$ cat src/rtl/control_multi_param_if.sv
`default_nettype none
// ============================================================================
// control_multi_param_if : IR fields, memory/mul-div handshakes and datapath controls
// Rev 1.0
// ============================================================================
interface control_multi_param_if;
  logic [6:0] iOpcode;
  logic [6:0] iFunct7;
  logic       iMemReady;
  logic       iMulDivDone;

  logic       oEscreveIR;
  logic       oEscrevePC;
  logic       oEscrevePCCond;
  logic       oEscrevePCBack;
  logic [1:0] oOrigAULA;
  logic [1:0] oOrigBULA;
  logic [1:0] oMem2Reg;
  logic [1:0] oALUOp;
  logic       oOrigPC;
  logic       oIouD;
  logic       oRegWrite;
  logic       oMemWrite;
  logic       oMemRead;
  logic       oMulDivStart;
  logic       oTrap;
  logic       oInstrRetired;
  logic [3:0] oState;

  // Datapath / instruction-register side
  modport master (
    output iOpcode, iFunct7, iMemReady, iMulDivDone,
    input  oEscreveIR, oEscrevePC, oEscrevePCCond, oEscrevePCBack,
    input  oOrigAULA, oOrigBULA, oMem2Reg, oALUOp,
    input  oOrigPC, oIouD, oRegWrite, oMemWrite, oMemRead,
    input  oMulDivStart, oTrap, oInstrRetired, oState
  );

  // Control unit side
  modport slave (
    input  iOpcode, iFunct7, iMemReady, iMulDivDone,
    output oEscreveIR, oEscrevePC, oEscrevePCCond, oEscrevePCBack,
    output oOrigAULA, oOrigBULA, oMem2Reg, oALUOp,
    output oOrigPC, oIouD, oRegWrite, oMemWrite, oMemRead,
    output oMulDivStart, oTrap, oInstrRetired, oState
  );
endinterface
`default_nettype wire

$ cat src/rtl/control_multi_param.sv
`default_nettype none
// ============================================================================
// control_multi_param : parametrised multicycle RV32I control FSM with wait states,
// M-extension handshake, AUIPC, illegal-opcode trap and retire strobe.  Rev 1.0
// ============================================================================
module control_multi_param #(
  parameter int MEM_LAT         = 1,
  parameter int USE_MEM_READY   = 0,
  parameter int ENABLE_MEXT     = 1,
  parameter int TRAP_ON_ILLEGAL = 1
) (
  input  logic                  iCLK,
  input  logic                  iRST_N,
  control_multi_param_if.slave  bus
);

  generate
    if (MEM_LAT < 1 || MEM_LAT > 15) begin : g_bad_mem_lat
      $error("control_multi_param: MEM_LAT must be in 1..15");
    end
  endgenerate

  localparam logic [6:0] C_OP_LOAD   = 7'b0000011;
  localparam logic [6:0] C_OP_STORE  = 7'b0100011;
  localparam logic [6:0] C_OP_BRANCH = 7'b1100011;
  localparam logic [6:0] C_OP_JAL    = 7'b1101111;
  localparam logic [6:0] C_OP_JALR   = 7'b1100111;
  localparam logic [6:0] C_OP_OPIMM  = 7'b0010011;
  localparam logic [6:0] C_OP_RTYPE  = 7'b0110011;
  localparam logic [6:0] C_OP_LUI    = 7'b0110111;
  localparam logic [6:0] C_OP_AUIPC  = 7'b0010111;
  localparam logic [6:0] C_F7_MULDIV = 7'b0000001;
  localparam logic [3:0] C_LAT_LAST  = 4'(MEM_LAT - 1);

  typedef enum logic [3:0] {
    S_FETCH  = 4'd0,
    S_FWAIT  = 4'd1,
    S_DECODE = 4'd2,
    S_ADDR   = 4'd3,
    S_LWAIT  = 4'd4,
    S_LWB    = 4'd5,
    S_SWAIT  = 4'd6,
    S_RTYPE  = 4'd7,
    S_ALUWB  = 4'd8,
    S_BRANCH = 4'd9,
    S_JAL    = 4'd10,
    S_JALR   = 4'd11,
    S_LUI    = 4'd12,
    S_AUIPC  = 4'd13,
    S_MULDIV = 4'd14,
    S_TRAP   = 4'd15
  } state_t;

  state_t     state_q, state_d;
  logic [3:0] cnt_q, cnt_d;
  logic       mdu_first_q, mdu_first_d;

  logic       w_mc;
  logic       w_in_wait;
  logic       w_illegal;
  state_t     w_dec_next;

  logic       w_escreve_ir;
  logic       w_escreve_pc;
  logic       w_escreve_pc_cond;
  logic       w_escreve_pc_back;
  logic [1:0] w_orig_a;
  logic [1:0] w_orig_b;
  logic [1:0] w_mem2reg;
  logic [1:0] w_alu_op;
  logic       w_orig_pc;
  logic       w_iou_d;
  logic       w_reg_write;
  logic       w_mem_write;
  logic       w_mem_read;
  logic       w_muldiv_start;
  logic       w_trap;
  logic       w_retired;

  // Memory completion: external handshake or internal wait-state counter
  assign w_mc      = (USE_MEM_READY != 0) ? bus.iMemReady : (cnt_q == C_LAT_LAST);
  assign w_in_wait = (state_q == S_FWAIT) || (state_q == S_LWAIT) || (state_q == S_SWAIT);

  always_comb begin
    w_dec_next = S_FETCH;
    w_illegal  = 1'b0;
    case (bus.iOpcode)
      C_OP_LOAD, C_OP_STORE: w_dec_next = S_ADDR;
      C_OP_BRANCH:           w_dec_next = S_BRANCH;
      C_OP_JAL:              w_dec_next = S_JAL;
      C_OP_JALR:             w_dec_next = S_JALR;
      C_OP_OPIMM:            w_dec_next = S_RTYPE;
      C_OP_LUI:              w_dec_next = S_LUI;
      C_OP_AUIPC:            w_dec_next = S_AUIPC;
      C_OP_RTYPE: begin
        if (bus.iFunct7 == C_F7_MULDIV) begin
          if (ENABLE_MEXT != 0) w_dec_next = S_MULDIV;
          else                  w_illegal  = 1'b1;
        end else begin
          w_dec_next = S_RTYPE;
        end
      end
      default:               w_illegal = 1'b1;
    endcase
    if (w_illegal) w_dec_next = (TRAP_ON_ILLEGAL != 0) ? S_TRAP : S_FETCH;
  end

  always_comb begin
    state_d           = state_q;
    w_escreve_ir      = 1'b0;
    w_escreve_pc      = 1'b0;
    w_escreve_pc_cond = 1'b0;
    w_escreve_pc_back = 1'b0;
    w_orig_a          = 2'b00;
    w_orig_b          = 2'b00;
    w_mem2reg         = 2'b00;
    w_alu_op          = 2'b00;
    w_orig_pc         = 1'b0;
    w_iou_d           = 1'b0;
    w_reg_write       = 1'b0;
    w_mem_write       = 1'b0;
    w_mem_read        = 1'b0;
    w_muldiv_start    = 1'b0;
    w_trap            = 1'b0;
    w_retired         = 1'b0;
    case (state_q)
      S_FETCH: begin
        w_orig_a   = 2'b10;
        w_orig_b   = 2'b01;
        w_mem_read = 1'b1;
        state_d    = S_FWAIT;
      end
      S_FWAIT: begin
        w_orig_a   = 2'b10;
        w_orig_b   = 2'b01;
        w_mem_read = 1'b1;
        if (w_mc) begin
          w_escreve_ir      = 1'b1;
          w_escreve_pc      = 1'b1;
          w_escreve_pc_back = 1'b1;
          state_d           = S_DECODE;
        end
      end
      S_DECODE: begin
        w_orig_a  = 2'b00;
        w_orig_b  = 2'b10;
        state_d   = w_dec_next;
        // Illegal opcode demoted to a NOP still counts as a retired instruction
        w_retired = w_illegal && (TRAP_ON_ILLEGAL == 0);
      end
      S_ADDR: begin
        w_orig_a = 2'b01;
        w_orig_b = 2'b10;
        state_d  = (bus.iOpcode == C_OP_STORE) ? S_SWAIT : S_LWAIT;
      end
      S_LWAIT: begin
        w_iou_d    = 1'b1;
        w_mem_read = 1'b1;
        if (w_mc) state_d = S_LWB;
      end
      S_LWB: begin
        w_mem2reg   = 2'b10;
        w_reg_write = 1'b1;
        w_retired   = 1'b1;
        state_d     = S_FETCH;
      end
      S_SWAIT: begin
        w_iou_d     = 1'b1;
        w_mem_write = 1'b1;
        if (w_mc) begin
          w_retired = 1'b1;
          state_d   = S_FETCH;
        end
      end
      S_RTYPE: begin
        w_orig_a = 2'b01;
        w_orig_b = (bus.iOpcode == C_OP_OPIMM) ? 2'b10 : 2'b00;
        w_alu_op = 2'b10;
        state_d  = S_ALUWB;
      end
      S_ALUWB: begin
        w_reg_write = 1'b1;
        w_retired   = 1'b1;
        state_d     = S_FETCH;
      end
      S_BRANCH: begin
        w_orig_a          = 2'b01;
        w_orig_b          = 2'b00;
        w_escreve_pc_cond = 1'b1;
        w_orig_pc         = 1'b1;
        w_alu_op          = 2'b01;
        w_retired         = 1'b1;
        state_d           = S_FETCH;
      end
      S_JAL: begin
        w_escreve_pc = 1'b1;
        w_orig_pc    = 1'b1;
        w_mem2reg    = 2'b01;
        w_reg_write  = 1'b1;
        w_retired    = 1'b1;
        state_d      = S_FETCH;
      end
      S_JALR: begin
        w_orig_a     = 2'b01;
        w_orig_b     = 2'b10;
        w_escreve_pc = 1'b1;
        w_mem2reg    = 2'b01;
        w_reg_write  = 1'b1;
        w_retired    = 1'b1;
        state_d      = S_FETCH;
      end
      S_LUI: begin
        w_orig_b = 2'b10;
        w_alu_op = 2'b11;
        state_d  = S_ALUWB;
      end
      S_AUIPC: begin
        w_orig_a = 2'b00;
        w_orig_b = 2'b10;
        w_alu_op = 2'b00;
        state_d  = S_ALUWB;
      end
      S_MULDIV: begin
        w_orig_a       = 2'b01;
        w_orig_b       = 2'b00;
        w_alu_op       = 2'b10;
        w_muldiv_start = mdu_first_q;
        if (bus.iMulDivDone) state_d = S_ALUWB;
      end
      S_TRAP: begin
        w_trap  = 1'b1;
        state_d = S_TRAP;
      end
    endcase
  end

  // Counter runs only while staying in a wait state, so every entry starts from zero
  assign cnt_d       = (w_in_wait && (state_d == state_q)) ? (cnt_q + 4'd1) : 4'd0;
  assign mdu_first_d = (state_d == S_MULDIV) && (state_q != S_MULDIV);

  always_ff @(posedge iCLK or negedge iRST_N) begin
    if (!iRST_N) begin
      state_q     <= S_FETCH;
      cnt_q       <= 4'd0;
      mdu_first_q <= 1'b0;
    end else begin
      state_q     <= state_d;
      cnt_q       <= cnt_d;
      mdu_first_q <= mdu_first_d;
    end
  end

  assign bus.oEscreveIR     = w_escreve_ir;
  assign bus.oEscrevePC     = w_escreve_pc;
  assign bus.oEscrevePCCond = w_escreve_pc_cond;
  assign bus.oEscrevePCBack = w_escreve_pc_back;
  assign bus.oOrigAULA      = w_orig_a;
  assign bus.oOrigBULA      = w_orig_b;
  assign bus.oMem2Reg       = w_mem2reg;
  assign bus.oALUOp         = w_alu_op;
  assign bus.oOrigPC        = w_orig_pc;
  assign bus.oIouD          = w_iou_d;
  assign bus.oRegWrite      = w_reg_write;
  assign bus.oMemWrite      = w_mem_write;
  assign bus.oMemRead       = w_mem_read;
  assign bus.oMulDivStart   = w_muldiv_start;
  assign bus.oTrap          = w_trap;
  assign bus.oInstrRetired  = w_retired;
  assign bus.oState         = state_q;

endmodule
`default_nettype wire

$ cat src/flat_wrapper.sv
// flat-port wrapper written by rule: the top's interface ports become plain ports
module control_multi_param_flat 
#(
  parameter int MEM_LAT         = 1,
  parameter int USE_MEM_READY   = 0,
  parameter int ENABLE_MEXT     = 1,
  parameter int TRAP_ON_ILLEGAL = 1
)
  (iCLK, iRST_N, bus_iOpcode, bus_iFunct7, bus_iMemReady, bus_iMulDivDone, bus_oEscreveIR, bus_oEscrevePC, bus_oEscrevePCCond, bus_oEscrevePCBack, bus_oOrigAULA, bus_oOrigBULA, bus_oMem2Reg, bus_oALUOp, bus_oOrigPC, bus_oIouD, bus_oRegWrite, bus_oMemWrite, bus_oMemRead, bus_oMulDivStart, bus_oTrap, bus_oInstrRetired, bus_oState);
  control_multi_param_if bus_i ();
  input  logic iCLK;
  input  logic iRST_N;
  input wire logic [$bits(bus_i.iOpcode)-1:0] bus_iOpcode;
  input wire logic [$bits(bus_i.iFunct7)-1:0] bus_iFunct7;
  input wire logic [$bits(bus_i.iMemReady)-1:0] bus_iMemReady;
  input wire logic [$bits(bus_i.iMulDivDone)-1:0] bus_iMulDivDone;
  output wire logic [$bits(bus_i.oEscreveIR)-1:0] bus_oEscreveIR;
  output wire logic [$bits(bus_i.oEscrevePC)-1:0] bus_oEscrevePC;
  output wire logic [$bits(bus_i.oEscrevePCCond)-1:0] bus_oEscrevePCCond;
  output wire logic [$bits(bus_i.oEscrevePCBack)-1:0] bus_oEscrevePCBack;
  output wire logic [$bits(bus_i.oOrigAULA)-1:0] bus_oOrigAULA;
  output wire logic [$bits(bus_i.oOrigBULA)-1:0] bus_oOrigBULA;
  output wire logic [$bits(bus_i.oMem2Reg)-1:0] bus_oMem2Reg;
  output wire logic [$bits(bus_i.oALUOp)-1:0] bus_oALUOp;
  output wire logic [$bits(bus_i.oOrigPC)-1:0] bus_oOrigPC;
  output wire logic [$bits(bus_i.oIouD)-1:0] bus_oIouD;
  output wire logic [$bits(bus_i.oRegWrite)-1:0] bus_oRegWrite;
  output wire logic [$bits(bus_i.oMemWrite)-1:0] bus_oMemWrite;
  output wire logic [$bits(bus_i.oMemRead)-1:0] bus_oMemRead;
  output wire logic [$bits(bus_i.oMulDivStart)-1:0] bus_oMulDivStart;
  output wire logic [$bits(bus_i.oTrap)-1:0] bus_oTrap;
  output wire logic [$bits(bus_i.oInstrRetired)-1:0] bus_oInstrRetired;
  output wire logic [$bits(bus_i.oState)-1:0] bus_oState;
  assign bus_i.iOpcode = bus_iOpcode;
  assign bus_i.iFunct7 = bus_iFunct7;
  assign bus_i.iMemReady = bus_iMemReady;
  assign bus_i.iMulDivDone = bus_iMulDivDone;
  assign bus_oEscreveIR = bus_i.oEscreveIR;
  assign bus_oEscrevePC = bus_i.oEscrevePC;
  assign bus_oEscrevePCCond = bus_i.oEscrevePCCond;
  assign bus_oEscrevePCBack = bus_i.oEscrevePCBack;
  assign bus_oOrigAULA = bus_i.oOrigAULA;
  assign bus_oOrigBULA = bus_i.oOrigBULA;
  assign bus_oMem2Reg = bus_i.oMem2Reg;
  assign bus_oALUOp = bus_i.oALUOp;
  assign bus_oOrigPC = bus_i.oOrigPC;
  assign bus_oIouD = bus_i.oIouD;
  assign bus_oRegWrite = bus_i.oRegWrite;
  assign bus_oMemWrite = bus_i.oMemWrite;
  assign bus_oMemRead = bus_i.oMemRead;
  assign bus_oMulDivStart = bus_i.oMulDivStart;
  assign bus_oTrap = bus_i.oTrap;
  assign bus_oInstrRetired = bus_i.oInstrRetired;
  assign bus_oState = bus_i.oState;
  control_multi_param #(.MEM_LAT(MEM_LAT), .USE_MEM_READY(USE_MEM_READY), .ENABLE_MEXT(ENABLE_MEXT), .TRAP_ON_ILLEGAL(TRAP_ON_ILLEGAL)) u_core (.iCLK(iCLK), .iRST_N(iRST_N), .bus(bus_i));
endmodule
$ cat config.mk
export PLATFORM = asap7
export DESIGN_NAME = control_multi_param_flat
export DESIGN_NICKNAME = d
export VERILOG_FILES = /design/src/rtl/control_multi_param_if.sv /design/src/rtl/control_multi_param.sv /design/src/flat_wrapper.sv
export SDC_FILE = /design/constraint.sdc
export NUM_CORES = 1
export LEC_CHECK = 0
export BUFFER_PORTS_ARGS = -buffer_cell BUFx2_ASAP7_75t_R
export CAP_MARGIN = 20
export CORE_AREA = 1 1 8.2 8.4
export CORNER = TC
export CTS_CLUSTER_SIZE = 12
export DETAILED_ROUTE_END_ITERATION = 16
export DIE_AREA = 0 0 9.2 9.4
export SYNTH_ARGS = -nofsm -noshare
export SYNTH_HDL_FRONTEND = slang
export SYNTH_SLANG_ARGS = --single-unit
$ cat constraint.sdc
# times in ps, capacitances in fF
create_clock -name iCLK -period 565 [get_ports iCLK]
set_clock_uncertainty 15 [all_clocks]
set_input_delay 56.5 -clock iCLK [delete_from_list [all_inputs] [get_ports iCLK]]
set_output_delay 56.5 -clock iCLK [all_outputs]
set_load 2 [all_outputs]
* Yosys cells after proc, flatten, opt, wreduce, memory -nomap -nowiden
Index checks and enable logic that the tools add are counted.
** Operators by class
- Reduce and logical (&&, ||, !) cells :: 19
- $add $sub $neg :: 1
- Mux-type cells :: 27
- Equality and inequality tests :: 28
** Operator list (number)
- $pmux 4 s10 :: 1
- $eq 4x4->1 const B :: 9
- $pmux 4 s8 :: 1
- $mux 4 :: 7
- $eq 7x6->1 const B :: 3
- $eq 7x7->1 const B :: 3
- $eq 4x3->1 const B :: 4
- $reduce_or 5->1 :: 3
- $eq 7x5->1 const B :: 2
- $pmux 2 s3 :: 2
- $reduce_or 2->1 :: 6
- $mux 1 :: 10
- $reduce_or 9->1 :: 1
- $eq 4x2->1 const B :: 2
- $logic_not 4->1 :: 2
- $pmux 2 s2 :: 2
- $eq 7x1->1 const B :: 1
- $eq 7x2->1 const B :: 1
- $reduce_or 3->1 :: 2
- $add 4x1->4 const B :: 1
- $eq 4x1->1 const B :: 1
- $eq 4x4->1 :: 1
- $mux 2 :: 2
- $ne 4x4->1 const B :: 1
- 4 further kinds :: 7
** Storage, ports and cells
- Register bits after elaboration :: 9
- Word-level logic and storage cells :: 78
- Output and inout port bits :: 24
- Input bits :: 18

* Depth between registers and ports, before layout
Gate-level depths: netlist of the first run.
- Depth in word-level cells :: 8
- Mapped depth :: 9
- Mapped depth without buffers :: 6

* Worst setup path before layout of the first run
Ideal clock, no wire load.
- Kind :: register to register
- From :: register u_core.cnt_q[0]
- To :: register u_core.cnt_q[0]
- Required time :: 527.4 ps
- Cell stages (with the launch flop) :: 9
- Arrival :: 282.8 ps
- Clock period less this slack :: 320.4 ps
- Slack :: 244.6 ps
- Library setup time :: 22.6 ps
- Buffers on the path :: 2
- Cells stage by stage :: DFFASRHQNx1 AND4x2 AND3x1 BUFx6f AO21x1 AO221x1 BUFx6f OA21x2 AND5x2
** On the way
- Word-level cells in the longest chain between the ends :: 6
- Elaborated cells on any way between the ends :: 9
- Those cells by class :: add/sub (1); eq/ne (1); mux (5); reduce/logical (2)
** Ends and longest elaborated chain
- start, declared :: RTL line control_multi_param.sv:55 : logic [3:0] cnt_q, cnt_d;
- start signal, assigned :: RTL line control_multi_param.sv:248 : cnt_q <= cnt_d;
- $logic_not 4->1 * :: RTL line control_multi_param.sv:81 : assign w_mc = (USE_MEM_READY != 0) ? bus.iMemReady : (cnt_q == C_LAT_LAST);
- $mux 4, on equally long branches :: RTL line control_multi_param.sv:137, control_multi_param.sv:159, control_multi_param.sv:170
- $pmux 4 s10 * :: RTL line control_multi_param.sv:126 : case (state_q)
- named net u_core.state_d[1] :: RTL line control_multi_param.sv:54 : state_t state_q, state_d;
- $eq 4x4->1 * :: RTL line control_multi_param.sv:238 : assign cnt_d = (w_in_wait && (state_d == state_q)) ? (cnt_q + 4'd1) : 4'd0;
- $logic_and 1x1->1 * :: RTL line control_multi_param.sv:238
- $mux 4 * :: RTL line control_multi_param.sv:238
- named net u_core.cnt_d[0] :: RTL line control_multi_param.sv:55
The timed path passes the listed nets; every way through them passes the cells marked *.

* Worst setup path after layout of the first run
- From :: register u_core.state_q[3], in the netlist u_core.bus.oState[3]
- To :: output port bus_oALUOp[1]
** On the way
- Word-level cells in the longest chain between the ends :: 3
- Elaborated cells on any way between the ends :: 6
- Those cells by class :: eq/ne (4); mux (1); reduce/logical (1)
** Ends and longest elaborated chain
- start, declared :: RTL line control_multi_param.sv:54
- start signal, assigned :: RTL line control_multi_param.sv:247 : state_q <= state_d;
- $eq 4x3->1 / $eq 4x4->1 (equally long branches) :: RTL line control_multi_param.sv:126
- $reduce_or 2->1 (no line)
- $pmux 2 s3 * :: RTL line control_multi_param.sv:126
- end, declared :: RTL line flat_wrapper.sv:24 : output wire logic [$bits(bus_i.oALUOp)-1:0] bus_oALUOp;
Mark *: on every way between the ends. The rest lies on a longest branch, timed or not.

==> results.txt, run 1 <==
The cell count after synthesis was 132; the setup slack of the most critical reg-to-reg path was 220 ps. The initial core utilization is 0.290. The logs give 274 um for the final HPWL from detailed placement and 0 for the DRC violation count after routing.

The share of the cycle needed by the critical path after routing is 0.679. The share of final-layout standard cells stronger than drive strength 1 was 0.451. The most common cell in the synthesized netlist is AND2x2. After floorplanning, the core was divided into 27 placement rows.

Once detail routing completed, the nets flagged for antenna violations numbered 0. The logs give 0 for the aggregate global routing overflow and 38 ps for the later-pin clock latency in the skew report. Setup repair after global routing left no endpoint under its margin.

In this run the worst path has a maximum fanout of 15. STA classifies the critical path startpoint as a register. Summed over all cells, the static leakage comes to 14.9 nW.

Max-cap violations in this run came to 0. The post-synthesis register bit count was 9; the number of warnings reported in the yosys synthesis log was 1. The sequential fraction of the synthesis area is 0.227.

For this block, the routed nets add up to 341 um of wire. Routability-driven placement finished with a final weighted congestion of 0.489. In the routed layout, each cell is associated on average with a via count of 5.81.

The number of input and output port buffers inserted was 40. The number of instances in the placed design is 224, and the first-pass GRT wire length is 565 um. For the pin with the worst max-slew slack, the measured transition is 114 ps. The critical path is of the register to primary output type.

The clock slew at the register clock pins of the worst setup and hold paths works out to 18 ps. The area growth from synthesis to layout is 27.4%. The clock drives 9 sinks. In this run the critical register-to-register path is launched from u_core.bus.oState[3].

Number of fill cells: 291. In the final design database the tool counted 194 nets. The flow ran to the end, and the final reports show no timing, DRC or antenna violations. The pin count of the biggest net entering global routing is 16. The worst-case IR drop observed on VDD is 0.00116 V.

Excluding fillers, the count of instances in the completed layout stands at 229. For the via count of the routed design, the log shows 1331. After detailed routing, the average wire length per cell comes to 1.49 um. TritonCTS created 3 clock buffers. Summed over all instances, the cell type with the most area after synthesis is DFFASRHQNx1. Setup violations remaining at the end of the flow were counted as 0. Data arrives at the worst endpoint at 312 ps. The fraction of registers with async set/reset came out at 1.00.

The repair_antennas step left the layout with diodes totalling 0. Averaged over all synthesized cells, the footprint is 0.114 sq um. The endpoint identified for the worst register-to-register timing path is u_core.cnt_q[0].

Dividing total power by cell area gives a power density of 8500 nW/um^2. The pre-antenna-repair detailed-routing pass consisted of 2 iterations. The run gives 1 as the CTS H-tree depth. The run gives 0.0489 as the aggregate global-route resource usage.

Endpoint required time on the critical path: 494 ps. For this block, the initial DRC count from the detailed router was 15. The tools report the number of global-route vias before repair as 1265. The die boundary height came out at 9.40 um.

Path type of the worst min-delay path: primary input to asynchronous set/reset pin. By area the synthesized netlist is led by DFFASRHQNx1 23%, AND2x2 8.1%, AO21x1 7.6%. The tools report the element type at the critical path end as a primary output. The mapped netlist covers 15.1 sq um. Summed over all failing endpoints, the final setup total negative slack is 0 ps. The clock period minus worst slack is 383 ps.

The floorplan core area was 52.0 sq um. The most frequently used flop master after synthesis is DFFASRHQNx1. The number of hold violations in the final report is 0, and the final-report max-slew violation count is 0. The depth of the worst register-to-register path works out to 6.

By count the netlist is led by 14 x AND2x2, 13 x AO21x1, 13 x INVx1. For the number of distinct library cells after synthesis, the log shows 30. For this run, the top clock speed supported by timing is 2610 MHz.

The share of Yosys cell area claimed by the top area cell type was 0.227. The root cell of the clock tree was BUFx2. Relative slew slack: 0.645. Number of top-level pins: 42.

TritonCTS built the clock tree. In this run the deepest clock path goes through 2 buffers. Source of the critical timing path: u_core.bus.oState[3].

The tools report the die footprint as 86.5 sq um. Measured along the x axis, the die boundary spans 9.20 um.
## through the flow
step / hold WS (ps) / util / total power [mW] / worst slack [ps] / instance area (sq um)
after global placement: 43.3 / 0.362 / 0.151 / 220 / 18.8
after detailed placement: 43.9 / 0.362 / 0.151 / 220 / 18.8
after global routing: 13.7 / 0.369 / 0.171 / 168 / 19.2
after CTS: 14.3 / 0.369 / 0.165 / 181 / 19.2
after floorplan: 20.3 / - / 0.137 / 245 / 15.4
final: 14.3 / 0.369 / 0.163 / 182 / 19.2
## layout by cell type, fill, tap and decap left out, types with 3 or more instances in the layout
cell type / synthesis / final
BUFx2: 4 / 45
INVx1: 13 / 13
AND2x2: 14 / 14
AO21x1: 13 / 13
AOI21x1: 3 / 3
AND4x2: 3 / 3
OR2x2: 5 / 5
AO22x1: 3 / 3
OR4x1: 6 / 6
NOR2x1: 5 / 5
TIEHIx1: 1 / 9
OA21x2: 3 / 3
OR3x1: 5 / 5
AND4x1: 3 / 3
DFFASRHQNx1: 9 / 9
NAND2x1: 9 / 9
AND3x1: 9 / 9
AND5x1: 4 / 4
## sequential cells by signal (all words and copies together), names as in the netlist
signal              flops
u_core.bus.oState       4
u_core.mdu_first_q      1
u_core.cnt_q            4
## routing by layer
metal  up-vias  track usage  routed length, um
M7           -            0                  0
M6           0            0                  0
M5           0       0.0119                  8
M4          12       0.0191                 28
M3          60       0.0920                160
M2         718        0.114                144
M1         541            -                  -
## power breakdown
group,internal (mW),switching [mW]
Combinational,0.0577,0.0577
Sequential,0.0197,0.0144
Clock,0.00715,0.00636
## logic make-up (layout without fill, tap and decap cells)
kind of cell | after synthesis | in the layout | synth area share
xor gates and xnor gates | 2 | 2 | 0.0213
AOI/OAI and AO/OA | 30 | 30 | 0.217
other | 1 | 9 | 0.00290
DFF | 9 | 9 | 0.227
buffers and inverters | 25 | 60 | 0.117
and+or+nand+nor | 65 | 65 | 0.415
## worst max-delay path, cell delays in order (launching register included)
cell and delay, ps:
DFFASRHQNx1 105, INVx1 69, NOR2x1 30, AO21x1 27
AND2x2 19, BUFx2 21
## area by class of cell
| class | instances | area (sq um) | area share |
|---|---|---|---|
| Multi-Input combinational cell | 97 | 9.84 | 0.513 |
| Sequential cell | 9 | 3.41 | 0.178 |
| Timing Repair Buffer | 41 | 2.99 | 0.156 |
| Tap cell | 54 | 1.57 | 0.0821 |
| Inverter | 15 | 0.685 | 0.0357 |
| Tie cell | 9 | 0.394 | 0.0205 |
| Clock buffer | 4 | 0.292 | 0.0152 |
## worst max-delay path by stage
| stage | endpoint | cells after the start | slack (ps) |
|---|---|---|---|
| floorplan | u_core.cnt_q[0] | 8 | 245 |
| global placement | u_core.cnt_q[0] | 6 | 220 |
| detailed placement | u_core.cnt_q[0] | 6 | 220 |
| CTS | bus_oALUOp[1] | 5 | 181 |
| global route | bus_oALUOp[1] | 5 | 168 |
| finish | bus_oALUOp[1] | 5 | 182 |
## what timing repair did
| action | 4_1_cts | 5_1_grt |
|---|---|---|
| resized for setup | 0 | 0 |
| setup buffers | 0 | 0 |
| hold buffers | 1 | 0 |
| endpoints found under the hold margin | 9 | 0 |
Power figures use the tool's default switching activity.
==> run 2: changes to the inputs <==
==> constraint.sdc (replaced) <==
# times in ps, capacitances in fF
create_clock -name iCLK -period 354 [get_ports iCLK]
set_clock_uncertainty 15 [all_clocks]
set_input_delay 35.4 -clock iCLK [delete_from_list [all_inputs] [get_ports iCLK]]
set_output_delay 35.4 -clock iCLK [all_outputs]
set_load 2 [all_outputs]
==> run 2 against run 1 <==
Compared with the run above: power up 67%; critical path type unchanged; first-iteration DRC count down 53%; sequential power up 13%; flip-flop and latch count unchanged; largest power group unchanged.
==> results.txt, run 2 (synthesis results as in run 1) <==
For the post-route core utilization, the log shows 0.382 (was 0.369). The sum of M3 wire segment lengths after detailed routing was 156 um (was 160 um). The deepest clock path buffer count is 2 (unchanged), and the number of top-level pins is 42 (unchanged). The DRC violation count after routing is 0 (unchanged). Endpoint required time on the critical path: 304 ps (was 494 ps). Setup repair after global routing left no endpoint under its margin. The kind of critical path is register to primary output (unchanged). The via count of the routed design was 1321 (was 1331); the average via count per standard cell was 5.57 (was 5.81).

The post-detailed-placement cell area came out at 19.4 sq um (was 18.8 sq um). The number of input and output port buffers inserted was 40 (unchanged). The M2 wire length was 135 um (was 144 um); the number of iterations in the first detailed-routing pass was 4 (was 2).

The aggregate global routing overflow is 0 (unchanged), and the routed length on M4 is 32 um (was 28 um). TritonCTS built the clock tree. The antenna cell count was 0 (unchanged); the count of routing violations after the opening detailed-route iteration was 7 (was 15). The logs give 52.0 sq um (unchanged) for the floorplan core area and 15.9 nW (was 14.9 nW) for the static leakage power.

The worst hold margin was 9.79 ps (was 14.3 ps); the CTS H-tree depth was 1 (unchanged). The CTS sink count was 9 (unchanged). The slew at the pin closest to its max-slew limit is 67.2 ps (was 114 ps), and the final HPWL from detailed placement is 276 um (was 274 um). The routability-driven placement congestion ratio came out at 0.495 (was 0.489). The initial core utilization is 0.290 (unchanged).

The share of the cycle needed by the critical path after routing is 0.910. The number of hold violations in the final report was 0 (unchanged); the number of violations of the max-capacitance limit was 0 (unchanged). Clock slew at the register clock pins of the worst setup and hold paths: 17 ps (was 18 ps). The die boundary height works out to 9.40 um (unchanged).

Average detailed-routed wire length per instance: 1.41 um (was 1.49 um). Launching element type of the critical path: a register (unchanged). The final wirelength is 335 um (was 341 um), and the remaining antenna violation count is 0 (unchanged). The tools report the relative slew slack as 0.790 (was 0.645). The share of final-layout standard cells stronger than drive strength 1 is 0.475 (was 0.451).

The run gives 86.5 sq um (unchanged) as the die footprint. The tools report the final-report max-slew violation count as 0 (unchanged). The later-pin clock latency in the skew report was 38 ps (about the same); the number of CTS-inserted buffers was 3 (unchanged). The path type of the worst min-delay path is primary input to asynchronous set/reset pin (unchanged).

The aggregate global-route resource usage was 0.0480 (was 0.0489). The maximum fanout along the worst path is 14 (was 15). Commonest cells after routing, fill and taps aside: 46 x BUFx2, 14 x AND2x2, 13 x INVx1, 13 x AO21x1 (was 45 x BUFx2, 14 x AND2x2, 13 x INVx1, 13 x AO21x1).

The element type at the critical path end is a primary output (unchanged). The run finished with clean final reports. The logs give 0.00222 V (was 0.00116 V) for the worst IR drop on VDD and 3100 MHz for the top achievable clock speed.

Root cell of the clock tree: BUFx2 (unchanged). The run gives 27 (unchanged) as the number of rows created at floorplan. The floorplan die width is 9.20 um (unchanged), and the pin count of the biggest net entering global routing is 15 (was 16).

The run gives 202 (was 194) as the net count reported at finish. The first-pass GRT wire length was 548 um (was 565 um). The logs give 19.9 sq um (was 19.2 sq um) for the post-route cell area and 0 ps (unchanged) for the sum of negative setup slack. The tools report the number of global-route vias before repair as 1242 (was 1265).

Most common library cell in the layout ignoring fill and taps: BUFx2 (unchanged). The power density of the placed cells came out at 13700 nW/um^2 (was 8500 nW/um^2). The area growth from synthesis to layout is 31.9% (was 27.4%).

The clock period could shrink to 322 ps. Setup violation total in the final timing report: 0 (unchanged). The signal arrival time at the worst endpoint was 272 ps (was 312 ps). For the number of post-CTS setup repair buffers, the log shows 0 (unchanged).
run 2: area by class of cell:
| class | count | area (sq um) |
|---|---|---|
| clock buffer | 4 | 0.292 |
| fill | 305 | 32.1 |
| inverter | 15 | 0.685 |
| multi-input combinational | 97 | 9.84 |
| sequential | 9 | 3.41 |
| tap | 54 | 1.57 |
| tie | 9 | 0.394 |
| timing repair buffer | 49 | 3.67 |
run 2: worst max-delay path: stages, from the launching register on:
cell and delay, ps:
DFFASRHQNx1 61, BUFx3 34, INVx1 26, BUFx3 31
NOR2x1 17, AO21x1 23, AND2x2 19, BUFx2 21
run 2: routing by layer:
layer,up-vias,track usage,part of all wire
M6,0,0,0
M1,557,-,-
M2,686,0.106,0.40
M5,0,0.0124,0.033
M3,66,0.0938,0.47
M4,12,0.0210,0.096
M7,-,0,0
run 2: power breakdown:
| group | switching, mW | leakage, nW | internal (mW) |
|---|---|---|---|
| logic | 0.110 | 14.3 | 0.102 |
| clock network | 0.00961 | 0.273 | 0.0114 |
| registers | 0.00727 | 1.36 | 0.0314 |
| total | 0.127 | 15.9 | 0.145 |
run 2: path summary, 6_finish.rpt:
check	from	to	slack, ps	depth (start not counted)
worst max-delay path	u_core.bus.oState[3]	bus_oALUOp[1]	32	7
worst min-delay path	iRST_N	u_core.cnt_q[3]	10	3
worst max register to register	u_core.cnt_q[1]	u_core.cnt_q[0]	46	6
worst min register to register	u_core.cnt_q[2]	u_core.cnt_q[2]	61	2
max in group asynchronous	iRST_N	u_core.bus.oState[0]	300	3
min in group iCLK	bus_iMulDivDone	u_core.bus.oState[2]	41	4
run 2: metrics by stage:
step | instances | setup slack, ps | total power [mW]
5_1_grt | 237 | 18.1 | 0.285
6_report | 237 | 31.8 | 0.272
2_1_floorplan | 140 | 33.6 | 0.218
4_1_cts | 237 | 31.5 | 0.274
3_5_place_dp | 231 | 44.5 | 0.252
3_3_place_gp | 231 | 45.8 | 0.252
run 2: timing repair:
action                                 CTS  global route
hold buffers                             2             0
resized for setup                        0             0
endpoints found under the hold margin    9             0
